### config.mk
export PLATFORM = ihp-sg13g2
export DESIGN_NAME = uart_rx
export DESIGN_NICKNAME = d
export VERILOG_FILES = /design/src/rtl/uart_rx_pkg.sv /design/src/rtl/rx_fifo.sv /design/src/rtl/uart_rx.sv
export SDC_FILE = /design/constraint.sdc
export NUM_CORES = 1
export LEC_CHECK = 0
export ABC_AREA = 1
export BUFFER_PORTS_ARGS = -buffer_cell sg13g2_buf_4
export CAP_MARGIN = 20
export CORE_MARGIN = 20
export CORE_UTILIZATION = 25
export DETAILED_ROUTE_END_ITERATION = 16
export HOLD_SLACK_MARGIN = 0.03
export MAX_ROUTING_LAYER = Metal4
export PLACE_DENSITY = 0.36
export SLEW_MARGIN = 10
export SYNTH_ARGS = -nofsm -noshare
export SYNTH_HDL_FRONTEND = slang
export SYNTH_SLANG_ARGS = --single-unit
### constraint.sdc
create_clock -name clk -period 5.1 [get_ports clk]
set_clock_uncertainty 0.2 [all_clocks]
set_input_delay 1.02 -clock clk [delete_from_list [all_inputs] [get_ports clk]]
set_output_delay 1.02 -clock clk [all_outputs]
set_load 0.005 [all_outputs]
### src/rtl/uart_rx_pkg.sv
// ---------------------------------------------------------------------------
// uart_rx_pkg
// Shared definitions for the memory-mapped UART receiver:
//   - address window (UART_RX_BASE / UART_RX_SIZE) and is_uart_rx_mem() decode
//   - register offsets (RX_DATA, STATUS, CTRL) and STATUS/CTRL bit indices
//   - receive FSM state type
// Optional feature macro: UART_RX_PARITY_EN (adds the PARITY state, 8E1 frames).
// ---------------------------------------------------------------------------
package uart_rx_pkg;

    localparam logic [31:0] UART_RX_BASE = 32'h0000_0300;
    localparam logic [31:0] UART_RX_SIZE = 32'h0000_0010;

    function automatic logic is_uart_rx_mem(input logic [31:0] a);
        return (a >= UART_RX_BASE) && (a < (UART_RX_BASE + UART_RX_SIZE));
    endfunction

    localparam logic [7:0] REG_RX_DATA = 8'h00;
    localparam logic [7:0] REG_STATUS  = 8'h04;
    localparam logic [7:0] REG_CTRL    = 8'h08;

    localparam int unsigned STAT_NOT_EMPTY  = 0;
    localparam int unsigned STAT_FULL       = 1;
    localparam int unsigned STAT_OVERRUN    = 2;
    localparam int unsigned STAT_FRAME_ERR  = 3;
    localparam int unsigned STAT_PARITY_ERR = 4;
    localparam int unsigned STAT_COUNT_LSB  = 8;

    localparam int unsigned CTRL_IRQ_EN = 0;
    localparam int unsigned CTRL_FLUSH  = 1;

    typedef enum logic [2:0] {
        ST_IDLE,
        ST_START,
        ST_DATA,
`ifdef UART_RX_PARITY_EN
        ST_PARITY,
`endif
        ST_STOP
    } rx_state_e;

endpackage

### src/rtl/rx_fifo.sv
// ---------------------------------------------------------------------------
// rx_fifo
// Synchronous FIFO holding received bytes. Pointers carry one extra wrap bit
// so full/empty/count fall out of a plain pointer difference.
// Ports:
//   clk, rst         clock, asynchronous active-low reset
//   push, push_data  write request and data (ignored when full unless popping)
//   pop              read request (ignored when empty)
//   flush            empties the FIFO; a same-cycle push/pop is discarded
//   pop_data         head entry (combinational)
//   full, empty      status
//   count            number of stored entries, 0..DEPTH
// ---------------------------------------------------------------------------
module rx_fifo #(
    parameter int unsigned WIDTH = 8,
    parameter int unsigned DEPTH = 16
) (
    input  logic                       clk,
    input  logic                       rst,
    input  logic                       push,
    input  logic [WIDTH-1:0]           push_data,
    input  logic                       pop,
    input  logic                       flush,
    output logic [WIDTH-1:0]           pop_data,
    output logic                       full,
    output logic                       empty,
    output logic [$clog2(DEPTH):0]     count
);

    localparam int unsigned AW = $clog2(DEPTH);
    localparam logic [AW:0] DEPTH_C = (AW + 1)'(DEPTH);

    logic [WIDTH-1:0] mem [DEPTH];
    logic [AW:0]      wptr;
    logic [AW:0]      rptr;
    logic             do_push;
    logic             do_pop;

    assign count    = wptr - rptr;
    assign full     = (count == DEPTH_C);
    assign empty    = (count == '0);
    assign pop_data = mem[rptr[AW-1:0]];

    // When full, a simultaneous pop frees the slot being written this cycle.
    assign do_pop  = pop && !empty && !flush;
    assign do_push = push && !flush && (!full || pop);

    always_ff @(posedge clk or negedge rst) begin
        if (!rst) begin
            wptr <= '0;
            rptr <= '0;
        end else if (flush) begin
            wptr <= '0;
            rptr <= '0;
        end else begin
            if (do_push) wptr <= wptr + (AW + 1)'(1);
            if (do_pop)  rptr <= rptr + (AW + 1)'(1);
        end
    end

    always_ff @(posedge clk) begin
        if (do_push) mem[wptr[AW-1:0]] <= push_data;
    end

endmodule

### src/rtl/uart_rx.sv
// ---------------------------------------------------------------------------
// uart_rx
// Memory-mapped UART receiver. Deserialises 8N1 frames (8E1 when
// UART_RX_PARITY_EN is defined) from rx into an RX FIFO drained by the CPU.
// Registers (offset from UART_RX_BASE, low address byte decoded):
//   0x00 RX_DATA (RO)  [7:0] FIFO head, 0 when empty; first read cycle pops
//   0x04 STATUS        [0] not_empty [1] full [2] overrun W1C [3] frame_err W1C
//                      [4] parity_err W1C [15:8] fill count
//   0x08 CTRL          [0] irq_en RW, [1] flush (self-clearing, reads 0)
// Ports:
//   clk, rst                    clock, asynchronous active-low reset
//   addr, write_data            bus address / write data
//   write_enable, read_enable   strobes, already qualified by address decode
//   read_data, uart_rx_valid    combinational read data and its valid flag
//   rx                          asynchronous serial input, idle high
//   rx_interrupt                registered level interrupt
// Optional feature macro: UART_RX_PARITY_EN.
// ---------------------------------------------------------------------------
module uart_rx
    import uart_rx_pkg::*;
#(
    parameter int unsigned CLK_FREQ   = 50_000_000,
    parameter int unsigned BAUD_RATE  = 115_200,
    parameter int unsigned FIFO_DEPTH = 16
) (
    input  logic        clk,
    input  logic        rst,
    input  logic [31:0] addr,
    input  logic [31:0] write_data,
    input  logic        write_enable,
    input  logic        read_enable,
    output logic [31:0] read_data,
    output logic        uart_rx_valid,
    input  logic        rx,
    output logic        rx_interrupt
);

    localparam int unsigned CLKS_PER_BIT = CLK_FREQ / BAUD_RATE;
    localparam int unsigned CW           = $clog2(CLKS_PER_BIT);
    localparam logic [CW-1:0] BIT_LAST   = CW'(CLKS_PER_BIT - 1);
    localparam logic [CW-1:0] HALF_LAST  = CW'(CLKS_PER_BIT / 2 - 1);
    localparam int unsigned CNT_W        = $clog2(FIFO_DEPTH) + 1;

    // ---------------- synchroniser and edge detect ----------------
    logic rx_meta;
    logic rx_sync;
    logic rx_prev;
    logic rx_fall;

    always_ff @(posedge clk or negedge rst) begin
        if (!rst) begin
            rx_meta <= 1'b1;
            rx_sync <= 1'b1;
            rx_prev <= 1'b1;
        end else begin
            rx_meta <= rx;
            rx_sync <= rx_meta;
            rx_prev <= rx_sync;
        end
    end

    assign rx_fall = rx_prev & ~rx_sync;

    // ---------------- receive FSM ----------------
    rx_state_e     state, state_n;
    logic [CW-1:0] baud_cnt, baud_cnt_n;
    logic [2:0]    bit_idx, bit_idx_n;
    logic [7:0]    shift, shift_n;
    logic          rx_push;
    logic          frame_set;
`ifdef UART_RX_PARITY_EN
    logic          parity_bad, parity_bad_n;
    logic          parity_set;
`endif

    always_ff @(posedge clk or negedge rst) begin
        if (!rst) begin
            state    <= ST_IDLE;
            baud_cnt <= '0;
            bit_idx  <= '0;
            shift    <= '0;
`ifdef UART_RX_PARITY_EN
            parity_bad <= 1'b0;
`endif
        end else begin
            state    <= state_n;
            baud_cnt <= baud_cnt_n;
            bit_idx  <= bit_idx_n;
            shift    <= shift_n;
`ifdef UART_RX_PARITY_EN
            parity_bad <= parity_bad_n;
`endif
        end
    end

    always_comb begin
        state_n    = state;
        baud_cnt_n = baud_cnt + CW'(1);
        bit_idx_n  = bit_idx;
        shift_n    = shift;
        rx_push    = 1'b0;
        frame_set  = 1'b0;
`ifdef UART_RX_PARITY_EN
        parity_bad_n = parity_bad;
        parity_set   = 1'b0;
`endif
        case (state)
            ST_IDLE: begin
                baud_cnt_n = '0;
                bit_idx_n  = '0;
`ifdef UART_RX_PARITY_EN
                parity_bad_n = 1'b0;
`endif
                if (rx_fall) state_n = ST_START;
            end
            ST_START: begin
                // Mid-start-bit check: a line back high here was only a glitch.
                if (baud_cnt == HALF_LAST) begin
                    baud_cnt_n = '0;
                    state_n    = rx_sync ? ST_IDLE : ST_DATA;
                end
            end
            ST_DATA: begin
                if (baud_cnt == BIT_LAST) begin
                    baud_cnt_n = '0;
                    shift_n    = {rx_sync, shift[7:1]};
                    bit_idx_n  = bit_idx + 3'd1;
                    if (bit_idx == 3'd7) begin
`ifdef UART_RX_PARITY_EN
                        state_n = ST_PARITY;
`else
                        state_n = ST_STOP;
`endif
                    end
                end
            end
`ifdef UART_RX_PARITY_EN
            ST_PARITY: begin
                if (baud_cnt == BIT_LAST) begin
                    baud_cnt_n   = '0;
                    parity_bad_n = rx_sync ^ (^shift);
                    state_n      = ST_STOP;
                end
            end
`endif
            ST_STOP: begin
                if (baud_cnt == BIT_LAST) begin
                    baud_cnt_n = '0;
                    state_n    = ST_IDLE;
                    if (!rx_sync) begin
                        frame_set = 1'b1;
`ifdef UART_RX_PARITY_EN
                    end else if (parity_bad) begin
                        parity_set = 1'b1;
`endif
                    end else begin
                        rx_push = 1'b1;
                    end
                end
            end
            default: state_n = ST_IDLE;
        endcase
    end

    // ---------------- FIFO ----------------
    logic [7:0]       head;
    logic             fifo_full;
    logic             fifo_empty;
    logic [CNT_W-1:0] fifo_count;
    logic             pop;
    logic             flush;

    rx_fifo #(
        .WIDTH (8),
        .DEPTH (FIFO_DEPTH)
    ) u_fifo (
        .clk       (clk),
        .rst       (rst),
        .push      (rx_push),
        .push_data (shift),
        .pop       (pop),
        .flush     (flush),
        .pop_data  (head),
        .full      (fifo_full),
        .empty     (fifo_empty),
        .count     (fifo_count)
    );

    // ---------------- register file ----------------
    logic [7:0] offs;
    logic       data_rd;
    logic       rd_prev;
    logic       status_wr;
    logic       ctrl_wr;
    logic       irq_en;
    logic       overrun;
    logic       frame_err;
    logic       parity_err;
    logic       overrun_set;
    logic       unused_bits;

    assign offs        = addr[7:0];
    assign data_rd     = read_enable && (offs == REG_RX_DATA);
    assign status_wr   = write_enable && (offs == REG_STATUS);
    assign ctrl_wr     = write_enable && (offs == REG_CTRL);
    assign flush       = ctrl_wr && write_data[CTRL_FLUSH];
    // Only the first cycle of a (possibly stalled) RX_DATA strobe pops.
    assign pop         = data_rd && !rd_prev && !fifo_empty;
    assign overrun_set = rx_push && fifo_full && !pop && !flush;
    assign unused_bits = ^{addr[31:8], write_data[31:4]};

    always_ff @(posedge clk or negedge rst) begin
        if (!rst) begin
            rd_prev      <= 1'b0;
            irq_en       <= 1'b0;
            overrun      <= 1'b0;
            frame_err    <= 1'b0;
            rx_interrupt <= 1'b0;
        end else begin
            rd_prev   <= data_rd;
            overrun   <= overrun_set | (overrun & ~(status_wr & write_data[STAT_OVERRUN]));
            frame_err <= frame_set | (frame_err & ~(status_wr & write_data[STAT_FRAME_ERR]));
            if (ctrl_wr) irq_en <= write_data[CTRL_IRQ_EN];
            rx_interrupt <= irq_en & (!fifo_empty | overrun | frame_err | parity_err);
        end
    end

`ifdef UART_RX_PARITY_EN
    always_ff @(posedge clk or negedge rst) begin
        if (!rst) begin
            parity_err <= 1'b0;
        end else begin
            parity_err <= parity_set | (parity_err & ~(status_wr & write_data[STAT_PARITY_ERR]));
        end
    end
`else
    assign parity_err = 1'b0;
`endif

    always_comb begin
        read_data = '0;
        if (read_enable) begin
            case (offs)
                REG_RX_DATA: begin
                    if (!fifo_empty) read_data[7:0] = head;
                end
                REG_STATUS: begin
                    read_data[STAT_NOT_EMPTY]               = !fifo_empty;
                    read_data[STAT_FULL]                    = fifo_full;
                    read_data[STAT_OVERRUN]                 = overrun;
                    read_data[STAT_FRAME_ERR]               = frame_err;
                    read_data[STAT_PARITY_ERR]              = parity_err;
                    read_data[STAT_COUNT_LSB +: 8]          = 8'(fifo_count);
                end
                REG_CTRL: begin
                    read_data[CTRL_IRQ_EN] = irq_en;
                end
                default: read_data = '0;
            endcase
        end
    end

    assign uart_rx_valid = read_enable;

endmodule

=== After elaboration in Yosys (flattened, before gate mapping) ===
Memory sizes are Yosys's and may differ from the RTL's.
Cells that the tools add are included.

* Register bits after elaboration: 41
* Memory bits (writable): 128
* Bits of input ports: 69
* Output and inout bits: 34
* Logic and storage cells: 106
* Memories: 1

{| class="wikitable"
|+ Memory list
! name !! words !! bits a word !! read ports !! clocked after Yosys merged registers in !! wr ports !! RTL line !! RTL
|-
| u_fifo.mem || 16 || 8 || 1 || 0 || 1 || rx_fifo.sv:33 || <nowiki>logic [WIDTH-1:0] mem [DEPTH];</nowiki>
|}

* $add $sub $neg: 5
* Eq/ne operators: 14
* Multiplexer cells: 30
* Bitwise logic cells: 13
* Reduce and logical (&&, ||, !) cells: 29

{| class="wikitable"
|+ Operators by type and width
! cell !! number
|-
| 9-bit one-hot mux with 3 select lines || 1
|-
| 5-bit two-way mux || 5
|-
| 3-bit two-way mux || 7
|-
| 9-bit two-way mux || 2
|-
| 16-bit two-way mux || 1
|-
| 1-bit logical AND || 13
|-
| 3-bit one-hot mux with 4 select lines || 1
|-
| 5-bit by 1-bit adder with 5-bit output (second input constant) || 2
|-
| 2-bit inequality test (second input constant) || 5
|-
| 9-bit by 1-bit adder with 9-bit output (second input constant) || 1
|-
| 9-bit by 8-bit equality test with 1-bit output (second input constant) || 1
|-
| 9-bit equality test (second input constant) || 1
|-
| 8-bit by 3-bit equality test with 1-bit output (second input constant) || 1
|-
| 8-bit by 4-bit equality test with 1-bit output (second input constant) || 1
|-
| 8-bit logical NOT || 1
|-
| 1-bit two-way mux || 8
|-
| 8-bit two-way mux || 1
|-
| 4-bit one-hot mux with 2 select lines || 1
|-
| 1-bit bitwise AND || 6
|-
| 3-bit by 2-bit equality test with 1-bit output (second input constant) || 2
|-
| 3-bit one-hot mux with 2 select lines || 1
|-
| 2-bit nonzero test || 3
|-
| 5-bit equality test (second input constant) || 1
|-
| 1-bit logical NOT || 5
|-
| 14 further kinds || 20
|}

=== Logic depth before layout (Yosys ltp) ===
Gate-level depths: netlist of run 1.

* Depth after elaboration: 8
* Depth in mapped cells: 18

=== Modules after synthesis ===
A second synthesis of run 1 with hierarchy kept.

* Cell total of the unflattened synthesis: 1,074
* Area total of the unflattened synthesis: 16,175.2 µm²

{| class="wikitable"
|+ Modules (own cells, without submodules)
! module !! instances !! cells an instance !! area an instance (µm²) !! sequential area each (µm²)
|-
| rx_fifo || 1 || 876 || 13,192.4 || 6,760.5
|-
| uart_rx || 1 || 198 || 2,982.9 || 1,469.7
|}

=== Least setup slack after synthesis of run 1 ===
Ideal clock, no wire load.

* Path type: in2out
* From: in addr[4]
* To: out read_data[2]
* Arrival time: 1.818 ns
* Setup slack: 2.062 ns
* Cell stages on the path: 9
* Buffers on the path: 0
* Cells stage by stage: nor2_1 and2_1 inv_2 nor2_2 inv_1 nor4_1 nand2_1 inv_1 a21o_1

* Word-level cells in the longest chain between the ends: 3
* Elaborated cells between the ends (all ways): 4
* Classes of those cells: eq/ne: 1; mux: 2; reduce/logical: 1

{| class="wikitable"
|+ RTL lines
! what !! RTL line !! RTL
|-
| start, declared || uart_rx.sv:28 || <nowiki>input logic [31:0] addr,</nowiki>
|-
| 8-bit by 3-bit equality test with 1-bit output / 8-bit logical NOT (equally long branches) || uart_rx.sv:243 || <nowiki>case (offs)</nowiki>
|-
| 4-bit one-hot mux with 2 select lines (*) || uart_rx.sv:243 ||
|-
| 16-bit two-way mux (*) || uart_rx.sv:242 || <nowiki>if (read_enable) begin</nowiki>
|-
| end, declared || uart_rx.sv:32 || <nowiki>output logic [31:0] read_data,</nowiki>
|}

Every way passes the cells marked *; elsewhere a longest branch is shown, timed or not.

=== Worst setup path in the final report of run 1 ===
* From: reg u_fifo.rptr[1]
* To: out read_data[2]

* Word-level cells in the longest chain between the ends: 5
* Elaborated cells between the ends (all ways): 6
* Classes of those cells: add/sub: 1; mux: 3; reduce/logical: 1; memory: 1

{| class="wikitable"
|+ RTL lines
! what !! RTL line !! RTL
|-
| start, declared || rx_fifo.sv:35 || <nowiki>logic [AW:0] rptr;</nowiki>
|-
| start signal, assigned || rx_fifo.sv:57 || <nowiki>if (do_pop) rptr <= rptr + (AW + 1)'(1);</nowiki>
|-
| 5-bit subtractor || rx_fifo.sv:39 || <nowiki>assign count = wptr - rptr;</nowiki>
|-
| 5-bit logical NOT || rx_fifo.sv:41 || <nowiki>assign empty = (count == '0);</nowiki>
|-
| 8-bit two-way mux (*) || uart_rx.sv:245 || <nowiki>if (!fifo_empty) read_data[7:0] = head;</nowiki>
|-
| 4-bit one-hot mux with 2 select lines (*) || uart_rx.sv:243 ||
|-
| 16-bit two-way mux (*) || uart_rx.sv:242 ||
|}

Marks and branches as above.

==> results.md, run 1 <==
- Status: finished with violations
- Violations in the final reports: max-fanout violations
- Share of final-layout standard cells stronger than drive strength 1: 24.8%
- PwrDens: 170 mW/mm^2
- IO Port Bufs: 31
- Number of cells on the worst reg-to-reg path: 15
- Number of instances on the worst hold path: 0
- Total routed wirelength: 39300 um
- Post-CTS sizing: 0
- Flop-to-flop setup slack: 2.17 ns
- DRC violation count after routing: 0
- Pins over their fanout limit: 1
- Post-layout net count: 1392
- Root cell of the clock tree: buf_8
- Slew margin rel.: 73.5%
- I/O pin cnt: 103
- Routed vias: 7365
- FMAX: 280 MHz
- Min-Delay Path Class: reg2reg
- Highest signal layer in the routed design: Metal4
- Initial standard-cell utilization of the core: 25.4%
- Worst Setup Path Type: reg2out
- Share of synthesized area spent on multiplexers: 0.104%
- Cts-stage hold buffer count: 1
- First-pass GRT wire length: 59800 um
- First DRT Iteration DRCs: 266
- Die Height: 305 um
- Maximum number of pins on one net before global-route repair: 17
- CP required: 3.88 ns
- Cell leakage power: 3150 nW
- First drt pass iteration count: 4
- Setup_tns: 0 ns
- Number of flip-flops and latches in the synthesized netlist: 168
- Synth Flop Type: dfrbpq_1
- Pin slew with the least headroom to its limit: 0.663 ns
- Die Width: 305 um
- Area of all placed cells without fillers: 0.0198 mm^2
- Power after layout: 0.00336 W
- Count of final hold-check violations: 0
- Clock tree from TritonCTS: built
- Commonest cells after routing, fill and taps aside: nand2_2, nand3_1, dfrbpq_1, tiehi, nand2_1
- Final Max Slew Viols: 0
- Tapcell Cnt: 0
- Compound-gate portion of the synthesized area: 6.69%
- Maxcap violations: 0
- Antenna viol nets, final: 0
- Layout Area Growth over Synthesis: 12.9%
- Number of different library cells in the post-synthesis netlist: 38
- Maximum level of the CTS H-tree: 5
- Post-synthesis xor/xnor area fraction: 0.746%
- Clock Tree Buf Depth: 3
- Post-placement cell area: 0.0182 mm^2
- Post-DR wirelength/cell: 29.6 um
- Main combinational cell family by area after synthesis: simple AND/OR/NAND/NOR gates
- Final period util: 70.0%
- Hold Path Sink: rx_prev
- Number of clock sinks seen by CTS: 168
- Share of synthesized cell area in and, or, nand and nor gates: 34.6%
- GRT Resource Usage Total: 7.84%
- Dpl hpwl: 30000 um
- Final Setup Violations: 0
- Placeable core region: 0.0689 mm^2
- RePlAce Congestion: 0.584
- Die area: 0.0928 mm^2
- Critical R2R Capture: u_fifo.mem[7][6]
- Via count of the first global-routing pass: 8159
- DP Cell Count: 1271
- Fillers: 4727
- Nature of the critical path endpoint: primary output
- Syn_area_per_cell: 15.7 um^2
- Initial antenna violation count: 0
- Grt ovf: 0
- Synth Cell Area: 0.0175 mm^2
- Final Non-Filler Cells: 1329
- Reg-to-reg startpoint: u_fifo.rptr[0]
- CP Launch Type: flip-flop
- Number of instances in the synthesized netlist: 1118
- Total clock buffers created by CTS: 49
- Routed vias/inst: 5.54
- Number of rows created at floorplan: 69
- Metal4 wire length: 111 um
- Endpoint arrival time on the critical path: 2.35 ns
- Worst IR drop on VDD: 3.35 mV
- Place WS: 1.63 ns
- Detailed-routing wirelength on Metal2: 21700 um
- Period minus WS final: 3.57 ns
- Latest clock arrival within the worst-skew pair: 0.37 ns
- Post-CTS Setup Repair Bufs: 0
- Proportion of synthesized chip area in sequential cells: 47.0%
- Final WS setup: 1.53 ns
- Warnings from Yosys: 1
- Clock transition at the registers of the reported paths: 0.03 ns
- Largest driver fanout on the critical path: 8
- Commonest non-fill, non-tap cell in the layout: nand2_2
- N_diodes: 0
- Metal3 routed wirelength: 17600 um
- Unrepaired setup endpoints after global routing: no
- Startpoint of the lowest-slack hold path: rx_sync
-- sequential cells by signal, summed over array words and instances, names as in the netlist, 2 cells and up --
register / cells
u_fifo.rptr: 5
u_fifo.mem: 128
state: 2
baud_cnt: 9
bit_idx: 3
u_fifo.wptr: 5
shift: 8
-- critical path, cell delays in order, from the launching register on --
cell	delay (ns)
dfrbpq_1	0.25
inv_1	0.20
nor2_1	0.30
buf_1	0.24
buf_1	0.21
a22oi_1	0.11
a21oi_1	0.10
o21ai_1	0.14
a21oi_1	0.20
a21o_1	0.12
buf_4	0.09
-- Yosys cell counts (16+ instances only) --
cell	count	share of area [%]
nand2_2	217	13
o21ai_1	47	2.4
nand3_1	192	10
nand2b_1	38	2.0
nor2_1	53	2.2
buf_8	25	3.4
nor3_1	16	0.83
inv_1	56	1.7
a21oi_1	36	1.9
dfrbpq_1	168	47
nand2_1	94	3.9
buf_1	70	2.9
-- layer usage --
layer	GRT usage [%]	vias up
Metal5	-	-
Metal4	0	0
Metal3	9.50	26
Metal2	13.6	3311
Metal1	-	4028
-- final cells by class --
type                    count  area, um^2  area share [%]
clock buffers              49        1500            7.61
clock inverters             8        43.5           0.220
inverters                  65         406            2.06
multi-input cells         769        7380            37.3
flip-flops and latches    168        8230            41.7
tie cells                 147        1070            5.40
repair buffers            123        1130            5.70
-- power breakdown --
part | switching, W | total [W] | internal (W)
clock network | 0.000458 | 0.00140 | 0.000935
registers | 0.0000139 | 0.00182 | 0.00180
logic | 0.0000980 | 0.000146 | 0.0000481
-- stage by stage --
step	util [%]	hold slack (ns)
after CTS	28.7	0.0616
after detailed placement	26.4	-0.0158
after floorplan	-	-0.0164
after global routing	28.7	0.0667
after global placement	26.4	-0.0160
final	28.7	0.0552
-- cell families (layout without fill, tap and decap cells) --
| logic type | Yosys count | count (layout) |
|---|---|---|
| AO/OA/AOI/OAI | 116 | 116 |
| multiplexers | 1 | 1 |
| flip-flops | 168 | 168 |
| buffers and inverters | 179 | 245 |
| other | 2 | 147 |
| XOR/XNOR | 9 | 9 |
| AND/OR/NAND/NOR | 643 | 643 |
-- worst max-delay path by stage --
stage	from	end	slack [ns]	depth (start not counted)
CTS	u_fifo.rptr[1]	read_data[3]	1.38	10
global placement	addr[4]	read_data[3]	1.65	11
floorplan	addr[4]	read_data[2]	2.06	9
global route	u_fifo.rptr[1]	read_data[2]	1.15	10
finish	u_fifo.rptr[1]	read_data[2]	1.53	10
detailed placement	addr[4]	read_data[2]	1.63	11
(Power assumes the default switching activity.)
==> run 2: changes to the inputs <==
==> constraint.sdc (replaced) <==
create_clock -name clk -period 3.6 [get_ports clk]
set_clock_uncertainty 0.2 [all_clocks]
set_input_delay 0.72 -clock clk [delete_from_list [all_inputs] [get_ports clk]]
set_output_delay 0.72 -clock clk [all_outputs]
set_load 0.005 [all_outputs]
==> run 2 against run 1 <==
  * The flow still finishes with violations (max-fanout violations)
  * Routed wire length grew 1.6%
  * Sequential cell count unchanged
  * Global-route usage about the same
  * Non-clock buffer count increased by 7
  * Clock-buffer cell count is the same
  * Worst setup slack got worse by 1.2 ns
  * Core utilization is 0.095 points higher
  * Combinational power is 42% higher
  * Critical path depth down 1
  * First-iteration DRC count fell by 19%
  * Highest routed layer unchanged
==> results.md, run 2 (synthesis results as in run 1) <==
- Final Non-Filler Cells: 1336 (+0.53%)
- Endpoint arrival time on the critical path: 2.33 ns (-0.02 ns)
- Commonest cells after routing, fill and taps aside: nand2_2, nand3_1, dfrbpq_1, tiehi, nand2_1
- Hold_ws: 0.0607 ns (+0.00550 ns)
- Gate family responsible for the most delay along the worst path: buffers and inverters
- Nature of the critical path endpoint: primary output
- Most frequent CP cell: buf_1
- Die Width: 305 um (unchanged)
- Placeable core region: 0.0689 mm^2 (unchanged)
- Maximum number of pins on one net before global-route repair: 17 (unchanged)
- Detailed-routing wirelength on Metal2: 21400 um (-1.2%)
- FMAX: 308 MHz
- Critical-path cell with the highest stage delay: nor2_1
- CP Launch Type: flip-flop
- Routed vias: 7555 (+2.6%)
- Switching power of the nets: 0.000812 W (+42%)
- Min-Delay Path Class: reg2reg
- RePlAce Congestion: 0.583 (about the same)
- Dpl hpwl: 30100 um (+0.40%)
- Via count of the first global-routing pass: 8200 (+0.50%)
- Maxcap violations: 0 (unchanged)
- Final period util: 90.2%
- Crit path cell chain: buf_1 -> nor2_1 -> buf_1 -> buf_1 -> a221oi_1 -> o21ai_1 -> nand2_1 -> a221oi_1 -> buf_4
- Design internal power: 0.00395 W (+42%)
- Number of clock sinks seen by CTS: 168 (unchanged)
- Post-layout net count: 1399 (+0.50%)
- Register share of total power: 54.0% (about the same)
- DRC violation count after routing: 0 (unchanged)
- Initial antenna violation count: 0 (unchanged)
- Final WS setup: 0.353 ns (-1.18 ns)
- Grt ovf: 0 (unchanged)
- Startpoint of the lowest-slack hold path: rx_sync
- Unrepaired setup endpoints after global routing: no
- Fillers: 4701 (-0.55%)
- Combinational share of power: 4.4% (about the same)
- CP required: 2.68 ns (-1.20 ns)
- Status: finished with violations
- Root cell of the clock tree: buf_8
- Metal3 routed wirelength: 18000 um (+2.3%)
- IO Port Bufs: 31 (unchanged)
- Final Max Slew Viols: 0 (unchanged)
- Die Height: 305 um (unchanged)
- GRT Resource Usage Total: 7.88% (+0.044 points)
- DP Cell Count: 1278 (+0.55%)
- Initial standard-cell utilization of the core: 25.4% (unchanged)
- Commonest non-fill, non-tap cell in the layout: nand2_2
- Share of final-layout standard cells stronger than drive strength 1: 25.0% (+0.24 points)
- Sw frac: 17.1% (+0.071 points)
- Worst IR drop on VDD: 7.53 mV (+120%)
- Final Util: 28.8% (+0.095 points)
- Slew margin rel.: 71.5% (-2.1 points)
- Clock power share: 41.6% (about the same)
- Pins over their fanout limit: 1 (unchanged)
- Number of flip-flops in the largest register: 128 (unchanged)
- Post-CTS sizing: 0 (unchanged)
- I/O pin cnt: 103 (unchanged)
- Violations in the final reports: max-fanout violations
- Maximum level of the CTS H-tree: 5 (unchanged)
- Cell leakage power: 3150 nW (+0.12%)
- Die area: 0.0928 mm^2 (unchanged)
- Clock Tree Buf Depth: 3 (unchanged)
- First DRT Iteration DRCs: 216 (-19%)
- Stage delay of the slowest cell on the critical path: 0.36 ns (+0.06 ns)
- First-pass GRT wire length: 59800 um (about the same)
- Latest clock arrival within the worst-skew pair: 0.38 ns (about the same)
- Number of rows created at floorplan: 69 (unchanged)
- Final Setup Violations: 0 (unchanged)
- Layout Area Growth over Synthesis: 13.2%
- Place WS: 0.421 ns (-1.20 ns)
- Post-DR wirelength/cell: 29.9 um (+1.1%)
- CP Buf/Inv Count: 4 (unchanged)
- Routed vias/inst: 5.65 (+2.0%)
- PwrDens: 240 mW/mm^2 (+41%)
- Reg-to-reg startpoint: u_fifo.rptr[0]
- Antenna viol nets, final: 0 (unchanged)
- Count of final hold-check violations: 0 (unchanged)
- Clock tree from TritonCTS: built
- Setup_tns: 0 ns (unchanged)
- Pin slew with the least headroom to its limit: 0.716 ns (+0.0524 ns)
- Metal4 wire length: 592 um (+430%)
- Period minus WS final: 3.25 ns
- Total routed wirelength: 40000 um (+1.6%)
- First drt pass iteration count: 4 (unchanged)
- Tapcell Cnt: 0 (unchanged)
- Largest driver fanout on the critical path: 7 (-1)
- Clock transition at the registers of the reported paths: 0.03 ns (about the same)
- Worst Setup Path Type: reg2out
- N_diodes: 0 (unchanged)
- Total clock buffers created by CTS: 49 (unchanged)
- Worst setup path start: u_fifo.rptr[0]
[run 2: cell types whose count changed in the layout (fill, tap and decap cells not counted)]
cell	change
buf_4	+1
buf_1	+2
buf_2	+4
[run 2: routing by layer]
metal	track usage (%)	vias to the layer above	part of all wire, %
Metal5	-	-	0
Metal4	0	0	1.5
Metal3	9.58	74	45
Metal2	13.6	3448	54
Metal1	-	4033	-
[run 2: repair_timing]
item,CTS,global route
endpoints found under the hold margin,1,0
setup buffers,0,0
hold buffers,1,0
[run 2: cell type report]
cell class                      count  area (um^2)  share of cell area (%)
Tie cell                          147         1070                    5.38
Timing Repair Buffer              130         1190                    6.01
Sequential cell                   168         8230                    41.5
Clock inverter                      8         43.5                   0.220
Multi-Input combinational cell    769         7380                    37.2
Inverter                           65          406                    2.05
Clock buffer                       49         1500                    7.59
[run 2: through the flow]
step                      power (W)  cell area [um^2]
after global routing        0.00492             19800
after global placement      0.00281             18300
after floorplan             0.00275             18600
final                       0.00476             19800
after detailed placement    0.00281             18300
after CTS                   0.00480             19800
[run 2: path summary, 6_finish.rpt]
kind	endpoint	slack, ns	depth (start not counted)
hold reg to reg	rx_prev	0.06	0
setup reg to reg	u_fifo.mem[3][0]	0.72	13
min in group asynchronous	bit_idx[0]	0.35	1
hold / removal	rx_prev	0.06	0
setup / recovery	read_data[5]	0.35	9
max in group asynchronous	u_fifo.wptr[2]	2.25	3
[run 2: worst register-to-register path: cells and delay by family, from the launching register on]
family,cells,stage delay (ns)
flops,1,0.28
compound gates,2,0.35
simple gates,9,1.45
buf+inv,2,0.48
[run 2: power by group through the flow]
stage	Clock, W	Combinational (W)	Sequential (W)
4_1_cts	0.00202	0.000212	0.00257
5_1_grt	0.00210	0.000242	0.00257
6_report	0.00198	0.000208	0.00257
2_1_floorplan	0	0.000160	0.00259
3_3_place_gp	0	0.000212	0.00259
3_5_place_dp	0	0.000213	0.00259
==> run 3: changes to the inputs <==
--- a/config.mk
+++ b/config.mk
@@ -8,12 +8,13 @@
 export ABC_AREA = 1
 export BUFFER_PORTS_ARGS = -buffer_cell sg13g2_buf_4
 export CAP_MARGIN = 20
+export CELL_PAD_IN_SITES_DETAIL_PLACEMENT = 0
+export CELL_PAD_IN_SITES_GLOBAL_PLACEMENT = 1
 export CORE_MARGIN = 20
 export CORE_UTILIZATION = 25
 export DETAILED_ROUTE_END_ITERATION = 16
-export HOLD_SLACK_MARGIN = 0.03
 export MAX_ROUTING_LAYER = Metal4
-export PLACE_DENSITY = 0.36
+export PLACE_DENSITY = 0.44
 export SLEW_MARGIN = 10
 export SYNTH_ARGS = -nofsm -noshare
 export SYNTH_HDL_FRONTEND = slang
==> run 3 against run 2 <==
  * The flow still finishes with violations (max-fanout violations)
  * Clock-buffer cell count unchanged
  * Via count shrank 1.0%
  * Total power grew 0.21%
  * Sequential share of layout area about the same
  * Register-to-register slack improved by 0.23 ns
  * Non-clock buffer count grew 3
  * Critical endpoint is now read_data[2]
==> results.md, run 3 (synthesis results as in run 1) <==
- Detailed-routing wirelength on Metal2: 22400 um (+4.8%)
- Routed vias: 7476 (-1.0%)
- Final Max Slew Viols: 0 (unchanged)
- Maxcap violations: 0 (unchanged)
- Nature of the critical path endpoint: primary output
- Clock transition at the registers of the reported paths: 0.03 ns (about the same)
- Min-Delay Path Class: reg2reg
- Count of final hold-check violations: 0 (unchanged)
- Antenna viol nets, final: 0 (unchanged)
- Post-DR wirelength/cell: 31.4 um (+5.0%)
- Share of final-layout standard cells stronger than drive strength 1: 24.8% (-0.21 points)
- Number of rows created at floorplan: 69 (unchanged)
- Die area: 0.0928 mm^2 (unchanged)
- Endpoint arrival time on the critical path: 2.19 ns (-0.14 ns)
- CP Launch Type: flip-flop
- Largest driver fanout on the critical path: 7 (unchanged)
- Final Setup Violations: 0 (unchanged)
- Critical R2R Capture: u_fifo.mem[2][0]
- Violations in the final reports: max-fanout violations
- Die Width: 305 um (unchanged)
- Total clock buffers created by CTS: 49 (unchanged)
- Number of clock sinks seen by CTS: 168 (unchanged)
- RePlAce Congestion: 0.577 (-0.99%)
- Via count of the first global-routing pass: 8115 (-1.0%)
- Final WS setup: 0.486 ns (+0.133 ns)
- I/O pin cnt: 103 (unchanged)
- Worst setup path start: u_fifo.rptr[0]
- Metal3 routed wirelength: 19400 um (+8.1%)
- Pin slew with the least headroom to its limit: 0.744 ns (+0.0279 ns)
- Initial standard-cell utilization of the core: 25.4% (unchanged)
- Number of instances on the worst hold path: 0 (unchanged)
- CP required: 2.68 ns (about the same)
- Root cell of the clock tree: buf_8
- Post-layout net count: 1402 (+0.21%)
- Fillers: 4732 (+0.66%)
- CP endpoint: read_data[2]
- Reg-to-reg startpoint: u_fifo.rptr[2]
- Post-placement cell area: 0.0183 mm^2 (about the same)
- Maximum level of the CTS H-tree: 5 (unchanged)
- First drt pass iteration count: 5 (+1)
- First-pass GRT wire length: 62100 um (+3.9%)
- Tapcell Cnt: 0 (unchanged)
- DRC violation count after routing: 0 (unchanged)
- Worst Setup Path Type: reg2out
- Worst IR drop on VDD: 3.52 mV (-53%)
- GRT Resource Usage Total: 8.31% (+0.43 points)
- Clock Tree Buf Depth: 3 (unchanged)
- Initial antenna violation count: 0 (unchanged)
- Grt ovf: 0 (unchanged)
- Commonest cells after routing, fill and taps aside: nand2_2, nand3_1, dfrbpq_1, tiehi, buf_1
- Post-CTS Setup Repair Bufs: 0 (unchanged)
- First DRT Iteration DRCs: 285 (+32%)
- FMAX: 321 MHz (+4.3%)
- Slew margin rel.: 70.3% (-1.1 points)
- Total routed wirelength: 42100 um (+5.3%)
- Placeable core region: 0.0689 mm^2 (unchanged)
- Maximum number of pins on one net before global-route repair: 17 (unchanged)
- Pins over their fanout limit: 1 (unchanged)
- N_diodes: 0 (unchanged)
- Flop-to-flop setup slack: 0.95 ns (+0.23 ns)
- Latest clock arrival within the worst-skew pair: 0.38 ns (about the same)
- Area of all placed cells without fillers: 0.0198 mm^2 (about the same)
- Combined area of the multi-input logic cells: 0.00738 mm^2 (unchanged)
- Status: finished with violations
- Final Non-Filler Cells: 1339 (+0.22%)
- Setup_tns: 0 ns (unchanged)
- Unrepaired setup endpoints after global routing: no
- Power after layout: 0.00477 W (+0.21%)
- Cell leakage power: 3140 nW (-0.22%)
- Number of cells on the worst reg-to-reg path: 14 (+1)
- Clock tree from TritonCTS: built
- Layout Area Growth over Synthesis: 13.3% (about the same)
- IO Port Bufs: 31 (unchanged)
- Metal4 wire length: 222 um (-63%)
- DP Cell Count: 1281 (+0.23%)
- Dpl hpwl: 31600 um (+5.1%)
- Number of flip-flops in the largest register: 128 (unchanged)
- Period minus WS final: 3.11 ns (-0.133 ns)
- Die Height: 305 um (unchanged)
- Storage cell area: 0.00823 mm^2 (unchanged)
- Final period util: 86.5% (-3.7 points)
- PwrDens: 240 mW/mm^2 (+0.12%)
- Place WS: 0.669 ns (+0.248 ns)
- Commonest non-fill, non-tap cell in the layout: nand2_2
- Routed vias/inst: 5.58 (-1.3%)
-- run 3: cell count changes in the layout (fill, tap and decap cells not counted), sizes merged --
cell,change
buf,+3
-- run 3: layout make-up --
class,count,share of cell area [%]
Clock buffer,49,7.58
Clock inverter,8,0.219
Inverter,65,2.05
Multi-Input combinational cell,769,37.2
Sequential cell,168,41.5
Tie cell,147,5.38
Timing Repair Buffer,133,6.10
-- run 3: through the flow --
step                      hold WS [ns]  utilization [%]
after floorplan                -0.0164                -
after global placement         -0.0152             26.5
after detailed placement       -0.0158             26.5
after CTS                       0.0651             28.8
after global routing            0.0797             28.8
final                           0.0599             28.8
-- run 3: critical path, stage by stage (launching register included) --
cell      delay (ns)
dfrbpq_1        0.26
buf_1           0.23
nor2_1          0.14
buf_1           0.21
buf_1           0.18
a221oi_1        0.25
nor2_1          0.07
o21ai_1         0.11
a21oi_1         0.14
a21o_1          0.14
buf_4           0.08
-- run 3: layer usage --
| layer | up-vias | share of wire (%) | global-route usage (%) |
|---|---|---|---|
| Metal2 | 3393 | 53 | 14.2 |
| Metal1 | 4049 | - | - |
| Metal4 | 0 | 0.53 | 0 |
| Metal5 | - | 0 | - |
| Metal3 | 34 | 46 | 10.2 |
-- run 3: power by group --
group          switching (W)  total (W)  internal (W)
logic               0.000141   0.000211     0.0000697
clock network       0.000658    0.00199       0.00133
registers          0.0000205    0.00257       0.00255
total               0.000820    0.00477       0.00395
-- run 3: worst min-delay path by stage --
| stage | start | end | slack [ns] |
|---|---|---|---|
| after CTS | rx_sync | rx_prev | 0.07 |
| after global placement | rx_meta | rx_sync | -0.02 |
| after floorplan | rx_meta | rx_sync | -0.02 |
| after global routing | rx_sync | rx_prev | 0.08 |
| final | rx_sync | rx_prev | 0.06 |
| after detailed placement | rx_meta | rx_sync | -0.02 |
-- run 3: repair_timing --
action                    in CTS  in global routing
resized for setup              0                  0
hold endpoints to repair       1                  0
hold buffers                   1                  0
